==> src/rtl/cache_controller_if.sv <==
// CPU-side request port and memory-side bus of the cache controller.
// The slave modport belongs to the controller. The master modport belongs
// to the side that issues CPU requests and returns memory read data.
interface cache_controller_if;
  logic       cpu_req;
  logic       cpu_wren;
  logic [4:0] cpu_address;
  logic [7:0] cpu_data;
  logic [7:0] cpu_q;
  logic       cpu_ready;
  logic       busy;
  logic [4:0] mem_address;
  logic [7:0] mem_data;
  logic       mem_wren;
  logic [7:0] mem_q;

  modport slave (
    input  cpu_req, cpu_wren, cpu_address, cpu_data, mem_q,
    output cpu_q, cpu_ready, busy, mem_address, mem_data, mem_wren
  );

  modport master (
    output cpu_req, cpu_wren, cpu_address, cpu_data, mem_q,
    input  cpu_q, cpu_ready, busy, mem_address, mem_data, mem_wren
  );
endinterface

==> src/rtl/cache_controller.sv <==
// Direct-mapped, write-back, write-allocate cache with 4 one-byte lines.
// It sits in front of a 32x8 synchronous memory. The memory samples the
// address on posedge, returns q after that edge, and writes on negedge.
// Line index is address[1:0] and line tag is address[4:2].
// Optional feature: define CACHE_STATS_EN to add the saturating
// hit_count/miss_count ports.
// All outputs are registered. cpu_ready rises on the closing edge of
// RESPOND, so it is high during the IDLE cycle that follows.
module cache_controller (
  input  logic              clock,
  input  logic              reset,
  cache_controller_if.slave bus
`ifdef CACHE_STATS_EN
  ,
  output logic [7:0]        hit_count,
  output logic [7:0]        miss_count
`endif
);

  typedef enum logic [2:0] {
    IDLE, COMPARE, WRITEBACK, FILL_ADDR, FILL_WAIT, RESPOND
  } state_t;

  state_t          state;
  logic [3:0]      valid, dirty;
  logic [3:0][2:0] line_tag;
  logic [3:0][7:0] line_data;

  logic            req_wren;
  logic [4:0]      req_addr;
  logic [7:0]      req_data;

  logic [1:0]      idx;
  logic [2:0]      tag;
  logic            hit;

  assign idx = req_addr[1:0];
  assign tag = req_addr[4:2];
  assign hit = valid[idx] && (line_tag[idx] == tag);

  // Controller FSM, line storage and registered bus outputs.
  always_ff @(posedge clock or posedge reset) begin
    if (reset) begin
      state           <= IDLE;
      valid           <= '0;
      dirty           <= '0;
      line_tag        <= '0;
      line_data       <= '0;
      req_wren        <= 1'b0;
      req_addr        <= '0;
      req_data        <= '0;
      bus.cpu_q       <= '0;
      bus.cpu_ready   <= 1'b0;
      bus.busy        <= 1'b0;
      bus.mem_address <= '0;
      bus.mem_data    <= '0;
      bus.mem_wren    <= 1'b0;
`ifdef CACHE_STATS_EN
      hit_count       <= '0;
      miss_count      <= '0;
`endif
    end else begin
      // Both strobes are single-cycle pulses by default.
      bus.cpu_ready <= 1'b0;
      bus.mem_wren  <= 1'b0;
      case (state)
        IDLE: begin
          if (bus.cpu_req) begin
            req_wren <= bus.cpu_wren;
            req_addr <= bus.cpu_address;
            req_data <= bus.cpu_data;
            bus.busy <= 1'b1;
            state    <= COMPARE;
          end
        end
        COMPARE: begin
`ifdef CACHE_STATS_EN
          if (hit) begin
            if (hit_count != 8'hFF) hit_count <= hit_count + 8'd1;
          end else begin
            if (miss_count != 8'hFF) miss_count <= miss_count + 8'd1;
          end
`endif
          if (hit) begin
            state <= RESPOND;
          end else if (valid[idx] && dirty[idx]) begin
            // Present the victim now so memory commits it on WRITEBACK's negedge.
            bus.mem_address <= {line_tag[idx], idx};
            bus.mem_data    <= line_data[idx];
            bus.mem_wren    <= 1'b1;
            state           <= WRITEBACK;
          end else if (!req_wren) begin
            bus.mem_address <= req_addr;
            state           <= FILL_ADDR;
          end else begin
            // A write miss overwrites the whole one-byte line, so no fetch is needed.
            state <= RESPOND;
          end
        end
        WRITEBACK: begin
          dirty[idx] <= 1'b0;
          if (req_wren) begin
            state <= RESPOND;
          end else begin
            bus.mem_address <= req_addr;
            state           <= FILL_ADDR;
          end
        end
        FILL_ADDR: state <= FILL_WAIT;
        FILL_WAIT: begin
          line_data[idx] <= bus.mem_q;
          line_tag[idx]  <= tag;
          valid[idx]     <= 1'b1;
          dirty[idx]     <= 1'b0;
          state          <= RESPOND;
        end
        RESPOND: begin
          bus.cpu_ready <= 1'b1;
          bus.busy      <= 1'b0;
          if (req_wren) begin
            line_data[idx] <= req_data;
            line_tag[idx]  <= tag;
            valid[idx]     <= 1'b1;
            dirty[idx]     <= 1'b1;
          end else begin
            bus.cpu_q <= line_data[idx];
          end
          state <= IDLE;
        end
        default: state <= IDLE;
      endcase
    end
  end

endmodule

==> src/flat_wrapper.sv <==
// flat-port wrapper written by rule: the top's interface ports become plain ports
module cache_controller_flat 
  (clock, reset, bus_cpu_req, bus_cpu_wren, bus_cpu_address, bus_cpu_data, bus_mem_q, bus_cpu_q, bus_cpu_ready, bus_busy, bus_mem_address, bus_mem_data, bus_mem_wren);
  cache_controller_if bus_i ();
  input  logic clock;
  input  logic reset;
  input wire logic [$bits(bus_i.cpu_req)-1:0] bus_cpu_req;
  input wire logic [$bits(bus_i.cpu_wren)-1:0] bus_cpu_wren;
  input wire logic [$bits(bus_i.cpu_address)-1:0] bus_cpu_address;
  input wire logic [$bits(bus_i.cpu_data)-1:0] bus_cpu_data;
  input wire logic [$bits(bus_i.mem_q)-1:0] bus_mem_q;
  output wire logic [$bits(bus_i.cpu_q)-1:0] bus_cpu_q;
  output wire logic [$bits(bus_i.cpu_ready)-1:0] bus_cpu_ready;
  output wire logic [$bits(bus_i.busy)-1:0] bus_busy;
  output wire logic [$bits(bus_i.mem_address)-1:0] bus_mem_address;
  output wire logic [$bits(bus_i.mem_data)-1:0] bus_mem_data;
  output wire logic [$bits(bus_i.mem_wren)-1:0] bus_mem_wren;
  assign bus_i.cpu_req = bus_cpu_req;
  assign bus_i.cpu_wren = bus_cpu_wren;
  assign bus_i.cpu_address = bus_cpu_address;
  assign bus_i.cpu_data = bus_cpu_data;
  assign bus_i.mem_q = bus_mem_q;
  assign bus_cpu_q = bus_i.cpu_q;
  assign bus_cpu_ready = bus_i.cpu_ready;
  assign bus_busy = bus_i.busy;
  assign bus_mem_address = bus_i.mem_address;
  assign bus_mem_data = bus_i.mem_data;
  assign bus_mem_wren = bus_i.mem_wren;
  cache_controller u_core (.clock(clock), .reset(reset), .bus(bus_i));
endmodule
==> config.mk <==
export PLATFORM = asap7
export DESIGN_NAME = cache_controller_flat
export DESIGN_NICKNAME = d
export VERILOG_FILES = /design/src/rtl/cache_controller_if.sv /design/src/rtl/cache_controller.sv /design/src/flat_wrapper.sv
export SDC_FILE = /design/constraint.sdc
export NUM_CORES = 1
export LEC_CHECK = 0
export BUFFER_PORTS_ARGS = -buffer_cell BUFx2_ASAP7_75t_R
export CAP_MARGIN = 20
export CORE_ASPECT_RATIO = 0.9
export CORE_MARGIN = 1
export CORE_UTILIZATION = 60
export CORNER = WC
export DETAILED_ROUTE_END_ITERATION = 8
export GPL_TIMING_DRIVEN = 0
export PLACE_DENSITY_LB_ADDON = 0.25
export SYNTH_ARGS = -nofsm -noshare
export SYNTH_HDL_FRONTEND = slang
export SYNTH_SLANG_ARGS = --single-unit
export TNS_END_PERCENT = 5
==> constraint.sdc <==
# times in ps, capacitances in fF
create_clock -name clock -period 1160 [get_ports clock]
set_input_delay 58 -clock clock [delete_from_list [all_inputs] [get_ports clock]]
set_output_delay 58 -clock clock [all_outputs]
set_load 0.5 [all_outputs]
==> flow_summary.json, run 1 <==
{
  "io_pins": 49,
  "critPathMaxFanout": 10,
  "slew_viol_final": 0,
  "use_m4_pct": 2.85,
  "finClkSkew_ps": 6.31,
  "row_count": 38,
  "synth_cells": 485,
  "min-delay-start": "bus_cpu_data[3]",
  "firstDrtPassIters": 4,
  "multi_input_area_um2": 31.0,
  "fin_hold_ws_ps": 15.4,
  "die-area_um2": 167,
  "max_cap_violations": 0,
  "cts.sinks": 93,
  "drc": 0,
  "cts_buffers": 9,
  "clkTransAtPathRegs_ps": 41,
  "relSlewSlack_pct": 64.6,
  "fillCellCount": 605,
  "dp_cells": 704,
  "slowest_stage": "DFFASRHQNx1",
  "core_area_um2": 117,
  "grt.busiest_layer": "M2",
  "ctsResizeCount": 0,
  "rsz0062_at_grt": "no",
  "arrival_ps": 612,
  "die_x_um": 13.5,
  "gr-total-overflow": 0,
  "yosysUniqueCellTypes": 32,
  "p_per_area_nw_per_um2": 5180,
  "clockBufferDepth": 2,
  "critPathKind": "reg -> reg",
  "r2r-end": "u_core.line_data[2]",
  "syn_area_um2": 71.5,
  "synth_warnings": 1,
  "outcome": "finished clean",
  "p_total_uw": 442,
  "holdPathEnd": "u_core.req_data[3]",
  "setup_viol": 0,
  "grt_pass1_wl_um": 2300,
  "m3_usage_pct": 22.8,
  "clk_latency_ps": 95,
  "worst_pin_slew_ps": 113,
  "ys_seq_elements": 93,
  "worstRegToRegCells": 7,
  "timing.fmax_mhz": 1830,
  "grt_max_degree": 28,
  "place_congestion": 0.560,
  "area_growth_pct": 19.1,
  "dieHeight_um": 12.4,
  "ir_drop_mv": 1.60,
  "dr.first_iter.drc_count": 74,
  "rrSetupSlack_ps": 615,
  "root_buffer": "BUFx4",
  "htree_levels": 3,
  "async_flop_share_pct": 100,
  "cp_cell_sequence": "BUFx6f, BUFx2, BUFx3, AND2x2, NAND2x2, BUFx3, OA21x2",
  "final-seq-area_um2": 35.3,
  "p_leak_uw": 0.765,
  "cpMostUsedCell": "BUFx3",
  "synth.avg_cell_area_um2": 0.147,
  "ys_seq_area_share_pct": 49.3,
  "crit_path_max_incr_delay_ps": 132,
  "track_usage_pct": 11.0,
  "n_antenna_cell": 0,
  "drtAntennaViolNets": 0,
  "io_buffers": 48,
  "hpwl_um": 1060,
  "start_util_pct": 60.9,
  "route.vias.total": 4944,
  "setup-tns-final_ps": 0,
  "min_path_cells": 3,
  "cp-start-kind": "register",
  "synthFlopType": "DFFASRHQNx1",
  "finalCritPeriodShare_pct": 47.0,
  "crit_path_end_kind": "register",
  "via_per_inst": 6.72,
  "grt_pass1_vias": 4604,
  "fin_cells": 736,
  "wl_um": 1420,
  "min_path_type": "in -> reg",
  "nets": 680,
  "required_ps": 1227,
  "postCtsSetupBuffers": 0,
  "r2r-start": "u_core.req_addr[1]",
  "drive_gt1_share_pct": 37.9,
  "final_hold_viol_count": 0,
  "period_minus_slack_ps": 545,
  "wire_per_inst_um": 1.93,
  "cts_tree": "done",
  "use_m2_pct": 25.8,
  "layout_common_cells": "93 x DFFASRHQNx1, 93 x TIEHIx1, 79 x BUFx2, 79 x OA21x2, 73 x NAND2x1"
}
==> power by group <==
group | internal (uW) | total, uW | switching (uW)
clock network | 20.2 | 45.0 | 24.7
registers | 131 | 154 | 22.5
logic | 124 | 243 | 118
==> critical path: cells and delay by family, from the launching register on <==
kind	cells	cell delay (ps)
buffers and inverters	4	222
flip-flops	1	132
AND/OR/NAND/NOR	2	114
AO/OA/AOI/OAI	1	40
==> layout make-up <==
cell class,count,share of cell area (%)
Clock inverter,4,0.393
Tap cell,76,2.60
Inverter,57,3.15
Clock buffer,12,1.76
Tie cell,93,4.77
Buffer,28,3.10
Multi-Input combinational cell,306,36.3
Timing Repair Buffer,67,6.54
Sequential cell,93,41.4
==> cells in the mapped netlist, types with 3 or more instances <==
cell / n / area, um^2
OR3x1: 7 / 0.612
AOI21x1: 9 / 1.05
INVx3: 3 / 0.219
BUFx3: 6 / 0.525
AND2x2: 13 / 1.14
NOR2x1: 10 / 0.875
OA211x2: 12 / 1.40
OA21x2: 79 / 8.06
OAI21x1: 13 / 1.52
AO211x2: 9 / 2.10
BUFx6f: 7 / 1.02
OR2x2: 12 / 1.05
AO21x1: 45 / 3.94
NAND2x1: 73 / 6.39
BUFx2: 15 / 1.09
DFFASRHQNx1: 93 / 35.3
AND3x1: 10 / 0.875
INVx1: 52 / 2.27
==> routing by layer <==
metal	share of wire, %	routed length (um)	vias up
M5	1.7	24	0
M7	0	0	-
M6	0	0	0
M2	34	486	2728
M1	-	-	1846
M3	51	725	346
M4	13	183	24
==> registers in the layout, indices dropped and copies added (netlist names) <==
register,flops
u_core.bus.mem_address,5
u_core.bus.mem_data,8
u_core.bus.mem_wren,1
u_core.line_data,32
u_core.req_addr,5
u_core.dirty,4
u_core.bus.cpu_ready,1
u_core.req_data,8
u_core.line_tag,12
u_core.valid,4
u_core.req_wren,1
u_core.bus.busy,1
u_core.state,3
u_core.bus.cpu_q,8
==> worst max-delay path by stage <==
stage	from	end	slack, ps	cells past startpoint
5_1_grt	u_core.req_addr[1]	u_core.line_data[4]	606	7
2_1_floorplan	u_core.req_addr[1]	u_core.bus.mem_data[0]	658	8
3_5_place_dp	u_core.req_addr[1]	u_core.line_data[3]	626	7
3_3_place_gp	reset	u_core.line_data[16]	533	2
6_report	u_core.req_addr[1]	u_core.line_data[2]	615	7
4_1_cts	u_core.req_addr[1]	u_core.line_data[2]	618	7
==> stage by stage <==
stage | worst slack, ps | util (%) | cell area, um^2
finish | 615 | 72.6 | 85.2
global route | 606 | 72.6 | 85.2
CTS | 618 | 72.6 | 85.2
detailed placement | 626 | 70.0 | 82.2
global placement | 533 | 69.2 | 81.3
floorplan | 658 | - | 75.6
==> logic make-up (layout without fill, tap and decap cells) <==
group	after synthesis	after routing	share of synthesized area, %
compound gates	172	172	26.4
xor+xnor	1	1	0.224
buf+inv	85	168	7.38
flops	93	93	49.3
other cells	1	93	0.0611
simple gates	133	133	16.6
==> repair_timing <==
action / CTS / global route
hold endpoints to repair: 33 / 0
setup endpoints to repair: 0 / 0
hold buffers: 16 / 0
No activity file was read; power rests on OpenSTA's default activity.
==> inputs of run 2 (changes only) <==
CORE_UTILIZATION = 54   (was 60)
clock period = 495 ps   (was 1160 ps; I/O delays follow)
==> run 2 against run 1 <==
Compared with the run above:
- the flow now finishes with violations (negative setup slack)
- cell area increased by 3.5%
- non-clock buffer count increased by 37
- die area increased by 9.3%
- worst hold slack got worse by 9.7 ps
- sequential share of layout area decreased by 1.4 points
- register-to-register slack got worse by 640 ps
- setup slack got worse by 640 ps
- final cell count increased by 5.7%
- count of clock-buffer cells in the layout decreased by 3
- clock skew increased by 1.5 ps
- flip-flop and latch count unchanged
==> flow_summary.json, run 2 (synthesis results as in run 1) <==
{
  "outcome": "finished with violations",
  "violations": "negative setup slack",
  "worst_pin_slew_ps": 136,
  "setup_viol": 35,
  "preCtsSetupSlack_ps": -43.8,
  "io_buffers": 48,
  "slowest_stage": "DFFASRHQNx1",
  "grt_max_degree": 42,
  "htree_levels": 3,
  "required_ps": 566,
  "cts_tree": "done",
  "final_hold_viol_count": 0,
  "switchingPower_uw": 401,
  "via_per_inst": 6.51,
  "reg_top3": "u_core.line_data (32), u_core.line_tag (12)",
  "start_util_pct": 54.8,
  "slew_viol_final": 0,
  "drive_gt1_share_pct": 41.8,
  "firstDrtPassIters": 4,
  "min_path_type": "in -> reg",
  "wire_per_inst_um": 1.87,
  "regMostFlops": "u_core.line_data",
  "io_pins": 49,
  "cts_buffers": 9,
  "clockPowerShare_pct": 9.0,
  "area_growth_pct": 23.3,
  "route.vias.total": 5067,
  "drtAntennaViolNets": 0,
  "crit_path_end_kind": "register",
  "arrival_ps": 591,
  "grt_pass1_wl_um": 2320,
  "layout_setup_ws_ps": -25.9,
  "critPathMaxFanout": 5,
  "root_buffer": "BUFx4",
  "dp_cells": 707,
  "dieHeight_um": 12.9,
  "critPathKind": "reg -> reg",
  "max_cap_violations": 0,
  "critPathBufInv": 1,
  "power.internal_uw": 645,
  "core_area_um2": 131,
  "finClkSkew_ps": 7.82,
  "clk_latency_ps": 99,
  "wl_um": 1460,
  "final_area_um2": 88.2,
  "dr.first_iter.drc_count": 104,
  "cp_cell_sequence": "BUFx6f, AND2x4, AO211x2, AO222x2, AOI21x1, AO211x2, OR2x2, OA21x2",
  "final-seq-area_um2": 35.3,
  "die-area_um2": 183,
  "row_count": 40,
  "nets": 718,
  "pwr-share-seq_pct": 34.4,
  "cts.sinks": 93,
  "timing.critical_path.max_delay_family": "compound AO/OA/AOI/OAI gates",
  "p_comb_share_pct": 56.6,
  "rsz0062_at_grt": "yes",
  "clkTransAtPathRegs_ps": 44,
  "hpwl_um": 1010,
  "drc": 0,
  "ir_drop_mv": 4.20,
  "p_per_area_nw_per_um2": 11900,
  "gr-total-overflow": 0,
  "cpMostUsedCell": "AO211x2",
  "grt_pass1_vias": 4650,
  "n_antenna_cell": 0,
  "dpl-instance-area_um2": 82.1,
  "fin_cells": 778,
  "largest_register_ffs": 32,
  "utilization_pct": 67.5,
  "crit_path_max_incr_delay_ps": 129,
  "clockBufferDepth": 2,
  "cp-start-kind": "register",
  "period_minus_slack_ps": 521,
  "fillCellCount": 687,
  "p_leak_uw": 0.804,
  "relSlewSlack_pct": 57.5,
  "multi_input_area_um2": 31.4,
  "place_congestion": 0.558,
  "final_common_cell": "BUFx2",
  "track_usage_pct": 10.2,
  "die_x_um": 14.1,
  "timing.fmax_mhz": 1920,
  "setup-tns-final_ps": -449,
  "layout_common_cells": "114 x BUFx2, 93 x DFFASRHQNx1, 93 x TIEHIx1",
  "finalCritPeriodShare_pct": 105,
  "swShare_pct": 38.3
}
-- run 2: worst reg2reg max path, stage delays in order, from the launching register on --
cell,delay [ps]
DFFASRHQNx1,129
BUFx6f,49
AND2x4,30
AO211x2,37
AO222x2,68
AOI21x1,43
AO211x2,70
OR2x2,38
OA21x2,30
-- run 2: what timing repair did --
action                                  CTS  global route
hold buffers                             40             1
pin swaps                                13             2
hold endpoints to repair                 80             1
cloned                                    2             0
endpoints found under the setup margin   60            63
gates resized for setup                  10             2
setup buffers                            11             1
-- run 2: metal layers --
| layer | routed length (um) | track usage (%) | up-vias |
|---|---|---|---|
| M1 | - | - | 1924 |
| M2 | 530 | 23.6 | 2811 |
| M3 | 739 | 21.1 | 308 |
| M4 | 167 | 3.15 | 24 |
| M5 | 19 | 2.27 | 0 |
| M6 | 0 | 0 | 0 |
| M7 | 0 | 0 | - |
-- run 2: area by class of cell --
class / instances / area share (%)
Buffer: 28 / 3.04
Clock buffer: 9 / 1.04
Clock inverter: 7 / 0.694
Inverter: 57 / 3.13
Multi-Input combinational cell: 307 / 35.7
Sequential cell: 93 / 40.0
Tap cell: 80 / 2.65
Tie cell: 93 / 4.61
Timing Repair Buffer: 104 / 9.19
-- run 2: power groups by stage --
stage                     registers (uW)  clock network (uW)  logic [uW]
final                                360                94.3         592
after global routing                 365                99.6         621
after CTS                            360                94.1         588
after detailed placement             365                   0         562
after global placement               366                   0         554
after floorplan                      360                   0         476
-- run 2: path summary, 6_finish.rpt --
check,slack (ps),cells past startpoint,to,startpoint
setup / recovery,-26,8,u_core.bus.mem_data[7],u_core.req_addr[1]
min in group asynchronous,10,5,u_core.bus.mem_wren,reset
setup reg to reg,-26,8,u_core.bus.mem_data[7],u_core.req_addr[1]
max in group asynchronous,407,5,u_core.bus.mem_address[4],reset
hold / removal,6,4,u_core.req_addr[0],bus_cpu_address[0]
hold reg to reg,82,1,u_core.bus.busy,u_core.bus.busy
-- run 2: stage by stage --
| stage | hold WS, ps | power [uW] |
|---|---|---|
| floorplan | 39.6 | 836 |
| global placement | 65.0 | 920 |
| detailed placement | 53.5 | 927 |
| CTS | 3.26 | 1040 |
| global route | 0.0335 | 1080 |
| finish | 5.67 | 1050 |
==> inputs of run 3 (changes only) <==
CORE_ASPECT_RATIO = 1.25   (was 0.9)
CORE_UTILIZATION = 60   (was 54)
clock period = 507 ps   (was 495 ps; I/O delays follow)
==> run 3 against run 2 <==
Compared with the run above:
- largest power group unchanged
- clock power increased by 5.9%
- worst hold slack better by 5.8 ps
- cell area about the same
- die area fell by 8.4%
- the run still ends with negative setup slack unresolved
- utilization rose by 8.9 points
- critical path type unchanged
- first-iteration DRC count shrank 2.9%
- count of clock-buffer cells in the layout increased by 5
- flip-flop and latch count unchanged
- highest routed layer unchanged
==> flow_summary.json, run 3 (synthesis results as in run 1) <==
{
  "regMostFlops": "u_core.line_data",
  "place_congestion": 0.555,
  "critPathMaxFanout": 10,
  "outcome": "finished with violations",
  "min_path_type": "in -> reg",
  "required_ps": 573,
  "cts_buffers": 9,
  "root_buffer": "BUFx4",
  "route.vias.total": 5029,
  "reg_top3": "u_core.line_data (32), u_core.line_tag (12)",
  "drc": 0,
  "max_cap_violations": 0,
  "drive_gt1_share_pct": 41.0,
  "cp-start-kind": "register",
  "period_minus_slack_ps": 515,
  "violations": "negative setup slack",
  "wire_per_inst_um": 1.83,
  "final-seq-area_um2": 35.3,
  "grt_pass1_wl_um": 2280,
  "cts_tree": "done",
  "worstRegToRegCells": 8,
  "p_per_area_nw_per_um2": 11600,
  "final_common_cell": "BUFx2",
  "multi_input_area_um2": 31.3,
  "holdPathEnd": "u_core.req_data[4]",
  "slew_viol_final": 0,
  "rsz0062_at_grt": "yes",
  "swShare_pct": 37.2,
  "clkTransAtPathRegs_ps": 40,
  "gr-total-overflow": 0,
  "timing.fmax_mhz": 1940,
  "r2r-start": "u_core.req_addr[1]",
  "finalCritPeriodShare_pct": 102,
  "worst_pin_slew_ps": 134,
  "arrival_ps": 581,
  "largest_register_ffs": 32,
  "final_area_um2": 88.2,
  "row_count": 44,
  "via_per_inst": 6.45,
  "layout_setup_ws_ps": -8.15,
  "dp_cells": 715,
  "die-area_um2": 167,
  "clockPowerShare_pct": 9.8,
  "setup_viol": 8,
  "cts.sinks": 93,
  "min_path_cells": 4,
  "crit_path_end_kind": "register",
  "p_comb_share_pct": 55.9,
  "layout_common_cells": "109 x BUFx2, 93 x DFFASRHQNx1, 93 x TIEHIx1",
  "area_growth_pct": 23.3,
  "start_util_pct": 61.9,
  "io_pins": 49,
  "fin_hold_ws_ps": 11.5,
  "relSlewSlack_pct": 58.1,
  "htree_levels": 3,
  "fillCellCount": 576,
  "ir_drop_mv": 4.05,
  "core_area_um2": 115,
  "io_buffers": 48,
  "r2r-end": "u_core.bus.mem_data[2]",
  "pwr-share-seq_pct": 34.4,
  "rrSetupSlack_ps": -8,
  "drtAntennaViolNets": 0,
  "power.internal_uw": 642,
  "p_leak_uw": 0.805,
  "nets": 712,
  "die_x_um": 11.8,
  "p_total_uw": 1020,
  "dpl-instance-area_um2": 82.3,
  "hpwl_um": 1010,
  "grt_max_degree": 40,
  "min-delay-start": "bus_cpu_data[4]",
  "finClkSkew_ps": 6.51,
  "final_hold_viol_count": 0,
  "wl_um": 1430,
  "n_antenna_cell": 0,
  "clk_latency_ps": 94,
  "dr.first_iter.drc_count": 101,
  "track_usage_pct": 10.8,
  "firstDrtPassIters": 4,
  "grt_pass1_vias": 4724,
  "fin_cells": 780,
  "clockBufferDepth": 2,
  "dieHeight_um": 14.2,
  "critPathKind": "reg -> reg",
  "switchingPower_uw": 381
}
run 3: changes by cell type in the layout (fill, tap and decap cells not counted), sizes merged:
cell  delta
INV      -5
BUF      -1
run 3: metal layers:
layer	part of all wire (%)	routed length, um	GRT usage [%]	vias to the layer above
M1	-	-	-	1913
M2	32	463	23.4	2757
M3	54	767	23.7	330
M4	12	170	2.81	29
M5	1.9	27	2.50	0
M6	0	0	0	0
M7	0	0	0	-
run 3: critical path, stage by stage, from the launching register on:
cell	delay, ps
DFFASRHQNx1	120
BUFx6f	48
AND2x2	33
AO21x1	39
AO222x2	66
AOI21x1	41
AO211x2	70
OR2x2	37
OA21x2	31
run 3: worst max path at each step:
stage                                  start                endpoint  depth (start not counted)
after floorplan           u_core.req_addr[1]  u_core.bus.mem_data[0]                          8
after global placement                 reset      u_core.req_addr[4]                          2
after detailed placement  u_core.req_addr[1]     u_core.line_data[3]                          7
after CTS                 u_core.req_addr[1]  u_core.bus.mem_data[2]                          8
after global routing      u_core.req_addr[1]  u_core.bus.mem_data[0]                          8
final                     u_core.req_addr[1]  u_core.bus.mem_data[2]                          8
run 3: per-stage QoR:
step	setup TNS (ps)	utilization [%]	setup WS, ps
CTS	-88.6	75.7	-12.0
finish	-46.6	76.4	-8.15
floorplan	0	-	4.83
global route	-219	76.4	-18.8
global placement	-7672	70.7	-82.2
detailed placement	-618	71.3	-33.0
run 3: repair_timing:
| item | in CTS | in global routing |
|---|---|---|
| pin swaps | 3 | 3 |
| endpoints found under the hold margin | 58 | 6 |
| setup endpoints to repair | 51 | 33 |
| setup buffers | 6 | 2 |
| cloned | 0 | 1 |
| gates resized for setup | 3 | 5 |
| hold buffers | 38 | 2 |
run 3: final cells by class:
cell class	count	area share (%)
sequential	93	40.0
clock inverter	2	0.198
timing repair buffer	98	8.83
tie	93	4.61
clock buffer	14	1.83
tap	88	2.91
multi-input combinational	307	35.5
inverter	57	3.06
buffer	28	3.09
run 3: power by group through the flow:
stage | Sequential [uW] | Combinational [uW] | Clock [uW]
final | 352 | 572 | 99.9
after detailed placement | 357 | 546 | 0
after global routing | 357 | 599 | 106
after CTS | 351 | 558 | 101
after global placement | 357 | 538 | 0
after floorplan | 351 | 465 | 0
